<file path="src/rtl/cvs_divider_bank.sv">
// cvs_divider_bank
//
// Bank of CHANNELS independent programmable clock dividers for the CVS
// board's LED and test-point outputs, all clocked from one system clock.
// Every channel has its own half-period H, mode (toggle or pulse) and run
// enable, and all of them can be reprogrammed at runtime through a
// one-word configuration port.
//
// Optional feature macro: CVS_SYNC_START_EN
//   When defined, the input sync_start is added. It clears every channel's
//   counter, out and tick on the next edge, so all outputs can be brought
//   into phase. H and mode are kept.
//
// Parameters:
//   CHANNELS     number of divider channels (1..16)
//   COUNT_WIDTH  width of the half-period value and per-channel counter
//   CH_IDX_W     width of the channel index (derived)
//
// Ports:
//   clock            system clock, rising edge
//   reset            synchronous, active-high reset
//   enable           per-channel run enable (level)
//   cfg_valid        configuration write strobe
//   cfg_channel      channel targeted by the write
//   cfg_half_period  new half-period H
//   cfg_mode         0 = toggle (square wave), 1 = pulse (one-cycle strobe)
//   sync_start       phase-align all channels (CVS_SYNC_START_EN only)
//   cfg_error        one-cycle pulse when a write targets a missing channel
//   out              divided outputs, registered
//   tick             one-cycle strobe after every wrap, registered
module cvs_divider_bank #(
    parameter int CHANNELS    = 5,
    parameter int COUNT_WIDTH = 24,
    localparam int CH_IDX_W   = (CHANNELS > 1) ? $clog2(CHANNELS) : 1
) (
    input  logic                   clock,
    input  logic                   reset,
    input  logic [CHANNELS-1:0]    enable,
    input  logic                   cfg_valid,
    input  logic [CH_IDX_W-1:0]    cfg_channel,
    input  logic [COUNT_WIDTH-1:0] cfg_half_period,
    input  logic                   cfg_mode,
`ifdef CVS_SYNC_START_EN
    input  logic                   sync_start,
`endif
    output logic                   cfg_error,
    output logic [CHANNELS-1:0]    out,
    output logic [CHANNELS-1:0]    tick
);

    localparam logic [CH_IDX_W:0] CH_LIMIT = (CH_IDX_W + 1)'(CHANNELS);

    logic [COUNT_WIDTH-1:0] cnt_q  [CHANNELS];
    logic [COUNT_WIDTH-1:0] cnt_d  [CHANNELS];
    logic [COUNT_WIDTH-1:0] half_q [CHANNELS];
    logic [COUNT_WIDTH-1:0] half_d [CHANNELS];
    logic [CHANNELS-1:0]    mode_q, mode_d;
    logic [CHANNELS-1:0]    out_q, out_d;
    logic [CHANNELS-1:0]    tick_q, tick_d;
    logic                   cfg_error_q, cfg_error_d;
    logic                   cfg_in_range;
    logic                   sync_clear;

    // The index is widened by one bit so the range check also works when
    // CHANNELS is a power of two (every index then happens to be legal).
    assign cfg_in_range = ({1'b0, cfg_channel} < CH_LIMIT);

`ifdef CVS_SYNC_START_EN
    assign sync_clear = sync_start;
`else
    assign sync_clear = 1'b0;
`endif

    // Priority per channel: config write, then sync clear, then normal
    // counting. A write landing on a wrap therefore suppresses both the
    // toggle and the tick for that channel.
    always_comb begin
        cfg_error_d = cfg_valid & ~cfg_in_range;
        for (int i = 0; i < CHANNELS; i++) begin
            cnt_d[i]  = cnt_q[i];
            half_d[i] = half_q[i];
            mode_d[i] = mode_q[i];
            out_d[i]  = out_q[i];
            tick_d[i] = 1'b0;
            if (cfg_valid && cfg_in_range && (cfg_channel == CH_IDX_W'(i))) begin
                half_d[i] = cfg_half_period;
                mode_d[i] = cfg_mode;
                cnt_d[i]  = '0;
                out_d[i]  = 1'b0;
            end else if (sync_clear) begin
                cnt_d[i] = '0;
                out_d[i] = 1'b0;
            end else if (enable[i]) begin
                // The counter never passes H, so equality is the only wrap
                // condition needed and the counter cannot roll over.
                if (cnt_q[i] == half_q[i]) begin
                    cnt_d[i]  = '0;
                    tick_d[i] = 1'b1;
                    out_d[i]  = mode_q[i] ? 1'b1 : ~out_q[i];
                end else begin
                    cnt_d[i] = cnt_q[i] + COUNT_WIDTH'(1);
                    if (mode_q[i]) begin
                        out_d[i] = 1'b0;
                    end
                end
            end
        end
    end

    // State registers; reset also overrides a concurrent config write.
    always_ff @(posedge clock) begin
        if (reset) begin
            for (int i = 0; i < CHANNELS; i++) begin
                cnt_q[i]  <= '0;
                half_q[i] <= '0;
            end
            mode_q      <= '0;
            out_q       <= '0;
            tick_q      <= '0;
            cfg_error_q <= 1'b0;
        end else begin
            cnt_q       <= cnt_d;
            half_q      <= half_d;
            mode_q      <= mode_d;
            out_q       <= out_d;
            tick_q      <= tick_d;
            cfg_error_q <= cfg_error_d;
        end
    end

    assign out       = out_q;
    assign tick      = tick_q;
    assign cfg_error = cfg_error_q;

endmodule
</file>
<file path="config.mk">
export PLATFORM = ihp-sg13g2
export DESIGN_NAME = cvs_divider_bank
export DESIGN_NICKNAME = d
export VERILOG_FILES = /design/src/rtl/cvs_divider_bank.sv
export SDC_FILE = /design/constraint.sdc
export NUM_CORES = 1
export LEC_CHECK = 0
export ABC_AREA = 1
export ABC_CLOCK_PERIOD_IN_PS = 2200
export BUFFER_PORTS_ARGS = -buffer_cell sg13g2_buf_2
export CAP_MARGIN = 20
export CORE_UTILIZATION = 55
export DETAILED_ROUTE_END_ITERATION = 8
export GPL_TIMING_DRIVEN = 1
export PLACE_DENSITY = 0.81
export SYNTH_ARGS = -nofsm -noshare
export SYNTH_HDL_FRONTEND = slang
export SYNTH_SLANG_ARGS = --single-unit
</file>
<file path="constraint.sdc">
create_clock -name clock -period 2.2 [get_ports clock]
set_input_delay 0.11 -clock clock [delete_from_list [all_inputs] [get_ports clock]]
set_output_delay 0.11 -clock clock [all_outputs]
set_load 0.05 [all_outputs]
</file>
* Yosys cells after proc, flatten, opt, wreduce, memory -nomap -nowiden
Index checks and enable logic that the tools add are counted.
Cells by class: add/subtract/negate cells 5, order comparisons 1, equality and inequality tests 9, muxes and demuxes 25, bitwise gates (word level) 12, reductions and logical operators 27
Operators by type and width (number):
- $add 24x1->24 const B | 5
- $eq 24x24->1 | 5
- $mux 24 | 5
- $mux 1 | 20
- $reduce_or 3->1 | 5
- $not 1->1 | 11
- $reduce_and 2->1 | 5
- $reduce_bool 2->1 | 5
- $reduce_or 2->1 | 5
- $eq 3x2->1 const B | 2
- $logic_and 1x1->1 | 6
- $eq 3x1->1 const B | 1
- $eq 3x3->1 const B | 1
- $logic_not 3->1 | 1
- $lt 3x3->1 const B | 1
- $and 1x1->1 | 1
Word-level totals: flip-flop bits (word level) 256, bits of input ports 36, output and inout port bits 11, word-level logic and storage cells 105

* Longest topological paths before layout
Gate-level depths: netlist of the first run.
depth in word-level cells 4, gate-level depth with buffers 18, depth with buffers taken out 17

* Worst setup path before layout of the first run
OpenSTA, ideal clock, no wires.
path type reg2reg, start point register cnt_q[24] (netlist bit), end point register cnt_q[47] (netlist bit), arrival 1.585 ns, data required time 2.082 ns, setup slack 0.497 ns, cell stages (with the launch flop) 13, buffers on the path 0, clock period less this slack 1.703 ns, cell sequence dfrbpq_1 > nand2_2 > nor3_2 > nand4_1 > nor3_2 > nand4_1 > nor3_2 > nand4_1 > nor2_2 > nand2_2 > nor2_2 > nand3_1 > nor2b_1
On the way: cells in the longest elaborated chain, start to end 2
Ends and longest elaborated chain:
- from (decl) | RTL line 53 | logic [COUNT_WIDTH-1:0] cnt_q [CHANNELS];
- from (signal assigned) | RTL line 122 | cnt_q <= cnt_d;
- $add 24x1->24 or $eq 24x24->1 (tied branches) | RTL line 101, 96
- $mux 24 (*) | RTL line 96 | if (cnt_q[i] == half_q[i]) begin
Every way passes the cells marked *; elsewhere a longest branch is shown, timed or not. A chain may end at the register's enable or synchronous reset.

* Worst setup path after layout of the first run
start point register cnt_q[48] (netlist bit), end point register cnt_q[70] (netlist bit)
The elaborated chain is that of the path after synthesis.

==> impl_summary.md, run 1 <==
Detailed routing
The count of vias placed by the detailed router is 10871. The remaining number of nets flagged by the antenna check after routing is 0. Before antenna repair, the detailed router went through 5 iterations. In this run, the number of DRC markers left after iteration 0 of detailed routing was 889. The routed length per placed instance is 24.40 um. After detailed routing, the number of vias per cell comes to roughly 5.8. In the routed design, unresolved DRC markers number 0. Summed over all layers, the routed wires come to 45.60 mm.

Die
The width of the die is 241.5 um. The initial utilization of the core area, before any placement, comes to 0.5582. The vertical die dimension is 241.5 um. The boundary pin count is 47. The floorplan step defined a die boundary enclosing slightly below 60000 um^2. The floorplan has 54 rows. The number of tap instances is 0. The core region is about 42000 um^2.

Clocking
The clock tree from TritonCTS is built. The CTS buffer count is 41. The buffer type at the clock tree root is buf_8.

At the later pin of the worst-skew pair, clock insertion delay measures ~0.29 ns. The clock passes through at most 3 buffers. Clock-pin slew was measured on the worst setup and hold paths at 0.03 ns. The depth of the CTS H-tree is 3.

For this design, the sink count on the clock tree is 256.

Synthesis
The synthesized netlist contains 34 unique library cells. In this run, synthesis produced a sequential element count of approximately 260. The compound-cell area share of the yosys netlist came to 0.1320.

Of the total synthesized cell area, the portion taken by AND, OR, NAND and NOR gates is 0.1845. For this run, the number of Yosys warnings is 1. Synthesis produced ~1500 cells. Of the post-synthesis cell area, the part taken by muxes is 0. The main combinational cell family by area after synthesis is simple AND/OR/NAND/NOR gates.

The most common flop cell mapped by yosys is dfrbpq_1. Of the total synthesized cell area, the portion taken by XOR and XNOR cells is 0.06805. A synthesized cell averages 15.56 um^2. Summing every instance area after synthesis gives 23460 um^2.

Of the synthesized area, sequential elements account for 0.5345.

Timing
The number of pins with negative max-slew slack in the final report is 0. The count of final setup violators is 0. Headroom to the max-slew limit came out at 0.8691. The final period demand of the worst path is 2.051 ns. Clock skew on the completed layout was measured at 0.008039 ns. The highest achievable clock rate is 487.5 MHz.

The number of max-fanout violations in the final report came to 0. The transition time of the tightest slew-check pin is 0.3281 ns. The final hold violation count was 0. Of the available clock period, the critical path in the final layout requires 0.9323.

Critical path
The category of the worst setup path launch point is a flop. The worst setup path is captured at a flop. The internal reg-to-reg setup slack is 0.15 ns.

Data arrives at the worst endpoint at 2.20 ns. For the worst setup path, the data required time is 2.35 ns. Of all nets on the critical path, the largest fanout is 6. The number of cells on the worst reg-to-reg path is 14. The class of the most critical setup path is flop to flop. In this run the critical register-to-register path is captured at cnt_q[70]$_SDFFE_PP0P_.

The worst reg2reg path startpoint is cnt_q[48]$_SDFFE_PP0P_.

Final layout
The finished cells cover 27550 um^2. Of the cells placed in the final design, the portion with a size suffix greater than 1 is 0.06581. The layout overhead on the synthesized area is 17.41%. For this run, the post-layout net count is 1907. The count of antenna diodes in the layout is 0.

Pwr
The completed layout was analyzed and its total power is 10.80 mW. Power spread over the standard cell area amounts to 392.1 nW/um^2. IR analysis of the VDD net gives a maximum drop of 0.007796 V. The leakage power total is 1050 nW.

Placement
After detailed placement, the total cell area comes to 25780 um^2. The total of buffers placed on input and output ports is 46. The weighted congestion at the end of routability-driven global placement is between 0.4 and 0.5. After legalization and detailed placement, the total HPWL measured around 36 mm.

Hold path
The startpoint identified for the worst hold timing path is enable[3]. For hold timing, the worst endpoint is cnt_q[24]$_SDFFE_PP0P_. Along the worst hold path, the cell count comes to 3.

The worst hold path class is input port to flop.

GRT
The via count of the first global-routing pass is 10639. The number of antenna violations at the first check in global routing came to 0. The maximum number of pins on one net before global-route repair is 9. The total overflow left after global routing is 0. The first-pass GRT wire length is 70.82 mm. Across every metal layer, demand over resource in global routing totals 0.1038.

Job
The number of max-cap violations is 0.

Run status
The flow ran to the end, and the final reports show no timing, DRC or antenna violations.
==> cell type report <==
class	count	area, um^2
Sequential cell	256	12540
Inverter	253	1379
Tie cell	256	1858
Multi-Input combinational cell	931	9028
Fill cell	2024	14480
Timing Repair Buffer	132	1078
Clock buffer	41	1664
==> metrics by stage <==
step | utilization | worst slack [ns] | std cells | setup TNS (ns) | hold slack (ns)
5_1_grt | 0.6554 | -0.06016 | 1869 | -0.09115 | 0.006366
4_1_cts | 0.6538 | 0.1239 | 1862 | 0 | 0.01262
3_5_place_dp | 0.6134 | 0.1486 | 1819 | 0 | 0.2909
6_report | 0.6554 | 0.1489 | 1869 | 0 | 0.03378
3_3_place_gp | 0.6134 | 0.3386 | 1819 | 0 | 0.2846
2_1_floorplan | - | 0.4972 | 1763 | 0 | 0.1687
==> routing by layer <==
metal   up-vias  wire length [um]  track usage  part of all wire
Metal1     5641                 -            -                 -
Metal2     4859             23890       0.2676              0.52
Metal3      369             19430       0.1583              0.43
Metal4        2              2270    0.0001497             0.050
Metal5        -                10            0           0.00022
==> synthesized netlist by cell type (all sizes together) (2+ instances only) <==
cell,n,share of area
o21ai,141,0.055
or2,2,0.00077
nand2b,11,0.0043
nand4,32,0.015
inv,253,0.059
nor2,149,0.047
a21oi,151,0.058
nand3,26,0.010
nand2,88,0.028
nor3,128,0.054
dfrbpq,256,0.53
nand3b,7,0.0038
and3,5,0.0027
xor2,57,0.035
a22oi,28,0.013
buf,67,0.022
nor2b,23,0.0090
a221oi,10,0.0062
xnor2,53,0.033
nor4,15,0.0074
or4,2,0.0012
==> critical path, cell delays in order (launching register included) <==
cell,delay [ns]
dfrbpq_1,0.24
nand2_1,0.09
nor3_2,0.09
nand4_1,0.19
nor3_2,0.17
nand4_1,0.15
buf_2,0.12
nor3_2,0.13
nand4_1,0.14
buf_2,0.13
nor3_2,0.14
nand2_2,0.09
inv_1,0.07
nor2_1,0.04
nor3_1,0.11
==> logic make-up (layout without fill, tap and decap cells) <==
family | count (synthesis) | after routing
other cells | 1 | 256
simple gates | 491 | 491
buf+inv | 320 | 426
xor+xnor | 110 | 110
flops | 256 | 256
compound gates | 330 | 330
==> where the power goes <==
group | internal (mW) | switching, mW
registers | 6.45 | 0.0611
clock network | 2.41 | 1.34
logic | 0.170 | 0.368
==> worst max-delay path by stage <==
stage                                   to              startpoint  cells past startpoint
finish              cnt_q[70]$_SDFFE_PP0P_  cnt_q[48]$_SDFFE_PP0P_                     14
global placement    cnt_q[47]$_SDFFE_PP0P_  cnt_q[24]$_SDFFE_PP0P_                     12
floorplan           cnt_q[47]$_SDFFE_PP0P_  cnt_q[24]$_SDFFE_PP0P_                     12
detailed placement  cnt_q[70]$_SDFFE_PP0P_  cnt_q[48]$_SDFFE_PP0P_                     12
global route        cnt_q[70]$_SDFFE_PP0P_  cnt_q[49]$_SDFFE_PP0P_                     14
CTS                 cnt_q[70]$_SDFFE_PP0P_  cnt_q[48]$_SDFFE_PP0P_                     12
==> registers in the layout (all words and copies together), names as in the netlist <==
signal and flops:
mode_q 5, tick 5, half_q 120, out 5, cnt_q 120, cfg_error 1
==> timing repair <==
item / 4_1_cts / 5_1_grt
hold buffers: 2 / 0
endpoints found under the setup margin: 0 / 7
setup buffers: 0 / 7
gates resized for setup: 0 / 1
endpoints found under the hold margin: 1 / 0
==> placed cells by master (no fill, tap or decap), drive strengths merged <==
master and count:
and4 1, o21ai 141, tiehi 256, nand3b 7, dlygate4sd3 2, inv 253
nand4 32, nand2b 11, or3 1, nor2b 23, nor2 149, xnor2 53
nor3 128, a22oi 28, and3 5, dfrbpq 256, or4 2, xor2 57
buf 171, nor4 15, and2 1, or2 2, a21oi 151, nand3 26
a221oi 10, nand2 88
Note: power is estimated with default switching activity, not from simulation.
==> run 2, diff against run 1 <==
--- a/config.mk
+++ b/config.mk
@@ -13,6 +13,7 @@
 export DETAILED_ROUTE_END_ITERATION = 8
 export GPL_TIMING_DRIVEN = 1
 export PLACE_DENSITY = 0.81
+export REMOVE_ABC_BUFFERS = 1
 export SYNTH_ARGS = -nofsm -noshare
 export SYNTH_HDL_FRONTEND = slang
 export SYNTH_SLANG_ARGS = --single-unit
==> run 2 against run 1 <==
  * Total power down 0.17%
  * Worst setup slack better by 0.083 ns
  * Non-clock buffer count down 4
  * Flip-flop and latch count unchanged
  * Critical path type unchanged
==> impl_summary.md, run 2 (synthesis gave the netlist of run 1 again) <==
Final layout
The count of antenna diodes in the layout is 0. In the final layout, the registers with the most flip-flops are cnt_q: 120 flops, half_q: 120 flops. Leaving out fill and tap cells, the most frequent cells in the layout are 256 x dfrbpq_1, 256 x tiehi, 252 x inv_1.

In the final design database the tool counted between 1500 and 2000 nets. Of the cells placed in the final design, the portion with a size suffix greater than 1 is 0.06220. The area growth from synthesis to layout is 17.12%. The final design instance area without fill is 27480 um^2.

Critical path
The critical path goes through inv_1 -> nor3_2 -> nand4_1 -> nor3_2 -> nand4_1 -> nor3_2 -> nand4_1 -> nor2_2 -> nand2_2 -> nor2_2 -> nand3_1 -> nor2b_1. The maximum fanout along the worst path is 4. Across all register-to-register paths, the minimum setup slack is between 0.2 and 0.25 ns. The category of the worst setup path launch point is a flop. The slowest cell on the critical path is nand4_1. The worst setup path is captured at a flop.

Together, buffers and inverters on the worst path number 1. The cell family contributing the most delay on the critical path is simple AND/OR/NAND/NOR gates. Data on the critical path is required at its endpoint by 2.37 ns. The number of stages on the worst setup path is 12. The number of cells on the worst reg-to-reg path is 12. The critical path arrival is 2.14 ns. The class of the most critical setup path is flop to flop. For this run, the slowest stage of the critical path takes 0.21 ns.

Timing
The number of max-fanout violations in the final report is 0. The final hold violation count came to 0. The number of pins with negative max-slew slack in the final report was 0. The worst clock skew is 0.007904 ns. The final period demand of the worst path is 1.968 ns. The share of the cycle needed by the critical path after routing is 0.8947. The count of final setup violators is 0. Setup repair after global routing left no endpoint under its margin. The setup slack of the critical path after layout is around 0.23 ns. Based on the critical path, the design can be clocked at up to 508.0 MHz. The worst pin sits at a relative slew slack of 0.8538.

The transition time of the tightest slew-check pin is 0.3666 ns.

Detailed routing
The final layout contains routed wiring with a total length of 45.56 mm. Dividing the detail-routed via count by the number of cells gives roughly 5.8. The count of vias placed by the detailed router is 10754. The count of nets left with antenna violations once routing finished came out at 0.

The routed length per placed instance is 24.43 um. The detailed-route DRC error count is 0. The total iterations of the first detailed-routing run is 5. For this block, the initial DRC count from the detailed router was 757.

Die
The total core area is around 42000 um^2. The floorplan step set the die height to 241.5 um. For this configuration, the core starts out at a cell density of 0.5582.

The width of the die is about 240 um. The flow inserted 0 tap cells. 47 I/O pins were placed. The die covers 58340 um^2. The floorplan has 54 rows.

Clocking
The count of cells resized by post-cts repair is 0. The worst-skew pair later-pin latency is just under 0.3 ns. The number of sinks handled by clock tree synthesis is 256.

The clock transition time at the flip-flop clock pins of the worst setup and hold paths is ~0.020 ns. The root buffer cell chosen for the clock tree is buf_8. TritonCTS built the clock tree.

The CTS buffer count is 41. The H-tree was split into 3 levels. The clock passes through at most 3 buffers.

GRT
In the global route stage, Metal4 resource usage came out at 0.001048. The total overflow reported by the global router is 0. The layer with the highest usage after global routing is Metal2. The Metal2 demand-to-capacity share in global routing is 0.2644. The via count of the first global-routing pass is 10735.

In the global route stage, Metal3 resource usage came out at 0.1647. The overall track demand over capacity in global routing is 0.1050. Entering global routing, the biggest net connects 9 pins. The number of antenna violations at the first check in global routing is 0. The first global-routing pass estimated 72.27 mm of wire.

Placement
Once placement finished, the instance area stood at 25790 um^2. Detailed placement finished with a half-perimeter wire length of 35.63 mm. Routability-driven placement finished with a final weighted congestion of 0.4929. Prior to clock tree synthesis, the placed netlist has a worst setup slack of 0.2161 ns.

The total of buffers placed on input and output ports is 46.

Run status
The flow ran to the end, and the final reports show no timing, DRC or antenna violations.

Pwr
The worst-case IR drop observed on VDD is 0.006528 V. Summed over all cells, the static leakage comes to 1052 nW. In this run the power density over the cells is 392.4 nW/um^2.

Hold path
The worst hold path stage count is 3. The worst hold path class is input port to flop.

Job
The tool flagged a number of max-cap violations equal to 0.
-- run 2: report_power, final --
group	switching, mW	internal [mW]
Sequential	0.0592	6.45
Combinational	0.370	0.167
Clock	1.33	2.41
-- run 2: final cells by class --
type                       instances  area (um^2)
clock buffer                      41         1664
fill                            2039        14550
inverter                         253         1379
multi-input combinational        931         9025
sequential                       256        12540
tie                              256         1858
timing repair buffer             128         1014
-- run 2: final timing paths --
| kind | end | from |
|---|---|---|
| max | cnt_q[47]$_SDFFE_PP0P_ | cnt_q[25]$_SDFFE_PP0P_ |
| min | cnt_q[72]$_SDFFE_PP0P_ | enable[1] |
| max reg2reg | cnt_q[47]$_SDFFE_PP0P_ | cnt_q[25]$_SDFFE_PP0P_ |
| min reg2reg | half_q[116]$_SDFFE_PP0P_ | half_q[116]$_SDFFE_PP0P_ |
-- run 2: metal layers --
layer   vias to the layer above  routed length [um]
Metal3                      364               19900
Metal2                     4761               23340
Metal5                        -                  33
Metal1                     5625                   -
Metal4                        4                2285
-- run 2: metrics by stage --
step	hold WS, ns	cells	setup TNS, ns	util	total power [mW]
6_report	0.04692	1865	0	0.6538	10.78
5_1_grt	0.03154	1865	0	0.6538	11.04
3_3_place_gp	0.2883	1820	0	0.6135	7.059
2_1_floorplan	0.1687	1696	-18.83	-	6.885
4_1_cts	0.01847	1861	0	0.6531	10.79
3_5_place_dp	0.2932	1820	0	0.6135	7.077
-- run 2: worst register-to-register path, stage delays in order, from the launching register on --
cell and delay (ns):
dfrbpq_1 0.20, inv_1 0.06, nor3_2 0.14, nand4_1 0.21, nor3_2 0.15, nand4_1 0.21
nor3_2 0.18, nand4_1 0.21, nor2_2 0.13, nand2_2 0.08, nor2_2 0.11, nand3_1 0.09
nor2b_1 0.08
-- run 2: repair_timing --
item | 4_1_cts | 5_1_grt
setup buffers | 0 | 4
setup endpoints to repair | 0 | 4
hold buffers | 0 | 0
==> run 3, diff against run 2 <==
--- a/config.mk
+++ b/config.mk
@@ -5,7 +5,6 @@
 export SDC_FILE = /design/constraint.sdc
 export NUM_CORES = 1
 export LEC_CHECK = 0
-export ABC_AREA = 1
 export ABC_CLOCK_PERIOD_IN_PS = 2200
 export BUFFER_PORTS_ARGS = -buffer_cell sg13g2_buf_2
 export CAP_MARGIN = 20
==> run 3 against run 2 <==
  * First-iteration DRC count is 30% lower
  * Core utilization is 1.5 points lower
  * Largest power group unchanged
  * Clock power hardly changed
  * Via count is 11% lower
  * Sequential share of layout area is 0.84 points higher
  * Critical endpoint is now cnt_q[101]$_SDFFE_PP0P_
  * Flip-flop and latch count stayed put
==> impl_summary.md, run 3 <==
Run status
The flow ran to the end, and the final reports show no timing, DRC or antenna violations.

GRT
The total overflow reported by the global router is 0. The via count of the first global-routing pass is 9603. The number of antenna violations at the first check in global routing was 0. The first-pass GRT wire length is between 60 and 70 mm. For this run, the total global-route usage over all layers was measured as 0.09493. Entering global routing, the biggest net connects 9 pins.

Die
The die covers 58840 um^2. The number of tap instances is 0. The width of the die is about 240 um. The vertical die dimension is 242.6 um. The total core area is about 42000 um^2. The floorplan has 54 rows.

The boundary pin count is between 40 and 50. The starting density of the core is 0.5611.

Critical path
The worst setup path is captured at a flop. The category of the worst setup path launch point is a flop. Data on the critical path is required at its endpoint by around 2.4 ns.

The capture point of the worst reg-to-reg path is cnt_q[101]$_SDFFE_PP0P_. The number of cells on the worst reg-to-reg path is 8. The maximum fanout along the worst path is 8.

For the worst setup path, the data arrival time is just over 2 ns. The worst reg2reg path startpoint is cnt_q[108]$_SDFFE_PP0P_. The worst setup path is of the flop to flop kind. The internal reg-to-reg setup slack is 0.31 ns.

Timing
The worst clock skew is 0.007348 ns. For this run, the top clock speed supported by timing is 529.7 MHz. The smallest clock period supported by the final layout is computed as between 1.5 and 2 ns. Across all hold checks on the routed design, the worst slack comes to 0.05148 ns. The final hold violation count was 0.

In the finished design, the share of the clock period the worst path needs comes to 0.8581. The tightest slew margin relative to the limit is 0.7422. The setup slack of the critical path after layout is ~0.31 ns. The number of max-fanout violations in the final report is 0. The number of pins with negative max-slew slack in the final report is 0.

The total negative slack for setup checks is 0 ns. Setup repair after global routing left no endpoint under its margin. The count of final setup violators is 0. The transition time of the tightest slew-check pin is approximately 0.65 ns.

Placement
The total of buffers placed on input and output ports is 46. The post-place setup slack is around 0.37 ns. The post-DP HPWL is 31.87 mm. Routability-driven placement finished with a final weighted congestion of approximately 0.49. The cell total after placement is 1644. The placed instances occupy a cell area of 25290 um^2.

Pwr
The share of total power dissipated in sequential elements is 0.606. The share of total power dissipated in the clock network is 0.348. The worst-case vdd ir drop is between 0.02 and 0.025 V. The relative contribution of combinational cells to total power is 0.047. Internal power comes to 8.985 mW. The switching share of total power is 0.1592. The analysis attributes to cell leakage a power of 1088 nW. The completed layout was analyzed and its total power is 10.69 mW. Summed over all nets, the switching power comes to 1.701 mW. In this run the power density over the cells is 396.1 nW/um^2.

Job
Across the run, the number of max-cap violations was 0.

Final layout
The final design instance area without fill is 26980 um^2. The library cell used most frequently in the layout, excluding fill and tap cells, is nand2_1. The post-route non-filler standard cell count is 1687. The count of nets after finishing is 1725. The count of antenna diodes in the layout is 0.

In the final layout, the registers with the most flip-flops are cnt_q: 120 flops, half_q: 120 flops. In the final layout, the share of cells above drive strength 1 is 0.05868. In the layout the commonest cells are 299 x nand2_1, 256 x dfrbpq_1, 256 x tiehi. From synthesis to final layout, the design area changed by 13.88%. The final cell utilization of the core is 0.6390.

Hold path
The source of the worst hold timing path is cfg_half_period[17]. The worst hold path stage count is 3. For hold timing, the worst endpoint is half_q[113]$_SDFFE_PP0P_. The min-delay analysis places its worst path in the category input port to flop.

Clocking
Post-CTS repair changed the size of 0 cells. The clock tree from TritonCTS is built. Counting along the longest clock path gives a buffer depth of 3.

Clock tree synthesis inserted a total of 41 buffers. The number of sinks handled by clock tree synthesis is 256. The worst-skew pair later-pin latency is 0.29 ns. The buffer type at the clock tree root is buf_8. After clock tree synthesis, the clock-pin slew on the worst setup and hold paths is around 0.03 ns.

The H-tree was split into 3 levels.

Detailed routing
The total wire length after detailed routing is 41.77 mm. The total iterations of the first detailed-routing run is 5. After detailed routing, the number of remaining DRC violations is 0.

The routed layout has 9599 vias. The number of DRC markers after the initial detailed-route iteration is 532. In this run the remaining antenna-violating nets after routing total 0. After detailed routing, the number of vias per cell comes to about 5.7.

After detailed routing, the average wire length per cell comes to 24.76 um.

Synthesis
The cell with the most instances after synthesis is nand2_1. The mean area per synthesized cell is 17.13 um^2. Of the post-synthesis cell area, the dominant cell type holds 0.5293. By count the netlist is led by 299 x nand2_1, 256 x dfrbpq_1, 135 x a21oi_1, 129 x nor2_1, 126 x xnor2_1. In this run, synthesis produced a sequential element count of 256.

The most common flop cell mapped by yosys is dfrbpq_1. After synthesis, the cell types taking the most area are dfrbpq_1 53%, nand2_1 9.2%, xnor2_1 7.7%. The share of the Yosys chip area taken by registers is 0.5293. The number of warnings printed during yosys synthesis is 1.

The number of instances in the synthesized netlist is approximately 1400. The cell taking the most area after synthesis is dfrbpq_1. The number of different library cells used by synthesis comes to 31. The cell area that synthesis handed to floorplanning was 23690 um^2.
run 3: changes by cell type after synthesis, sizes merged, moves of 48 or more:
cell / before / now
inv: 253 / 18
nand2: 88 / 299
o21ai: 141 / 2
nor3: 128 / 25
xnor2: 53 / 126
xor2: 57 / 113
buf: 67 / 115
run 3: worst max path at each step:
stage | cells after the start | endpoint | slack (ns) | start
floorplan | 4 | cnt_q[24]$_SDFFE_PP0P_ | 0.61 | cfg_valid
global placement | 8 | cnt_q[103]$_SDFFE_PP0P_ | 0.36 | cnt_q[108]$_SDFFE_PP0P_
detailed placement | 8 | cnt_q[101]$_SDFFE_PP0P_ | 0.37 | cnt_q[111]$_SDFFE_PP0P_
CTS | 8 | cnt_q[101]$_SDFFE_PP0P_ | 0.35 | cnt_q[111]$_SDFFE_PP0P_
global route | 8 | cnt_q[101]$_SDFFE_PP0P_ | 0.24 | cnt_q[111]$_SDFFE_PP0P_
finish | 8 | cnt_q[101]$_SDFFE_PP0P_ | 0.31 | cnt_q[108]$_SDFFE_PP0P_
run 3: cell families (layout without fill, tap and decap cells):
logic type      Yosys count  count (layout)  share of synthesized area
simple gates            613             613                     0.2136
flops                   256             256                     0.5293
xor+xnor                239             239                     0.1464
compound gates          140             140                    0.05391
buf+inv                 133             182                    0.05575
other cells               1             256                  0.0003063
mux                       1               1                  0.0007658
run 3: area by class of cell:
class / count / area [um^2]
multi-input cells: 993 / 9825
repair buffers: 123 / 996.1
tie cells: 256 / 1858
flip-flops and latches: 256 / 12540
fillers: 2051 / 15250
clock buffers: 41 / 1664
inverters: 18 / 97.98
run 3: worst max-delay path, stage by stage (launching register included):
cell	delay, ns
dfrbpq_1	0.24
xnor2_1	0.12
nand4_1	0.16
nor4_1	0.26
nand4_1	0.31
nand3b_1	0.22
buf_1	0.20
buf_1	0.18
nor2_1	0.07
run 3: routing by layer:
metal | vias up | track usage | wire [um]
Metal4 | 2 | 0.0005937 | 1550
Metal1 | 5053 | - | -
Metal2 | 4298 | 0.2465 | 22520
Metal3 | 246 | 0.1431 | 17680
Metal5 | - | 0 | 28
run 3: what timing repair did:
item,CTS,global route
setup endpoints to repair,0,0
setup buffers,0,0
endpoints found under the hold margin,1,0
hold buffers,2,0
run 3: power by group through the flow:
stage	logic, mW	registers (mW)	clock network, mW
after floorplan	0.242	6.55	0
after global placement	0.478	6.52	0
after detailed placement	0.486	6.52	0
after CTS	0.491	6.47	3.75
after global routing	0.552	6.48	3.91
final	0.498	6.47	3.72
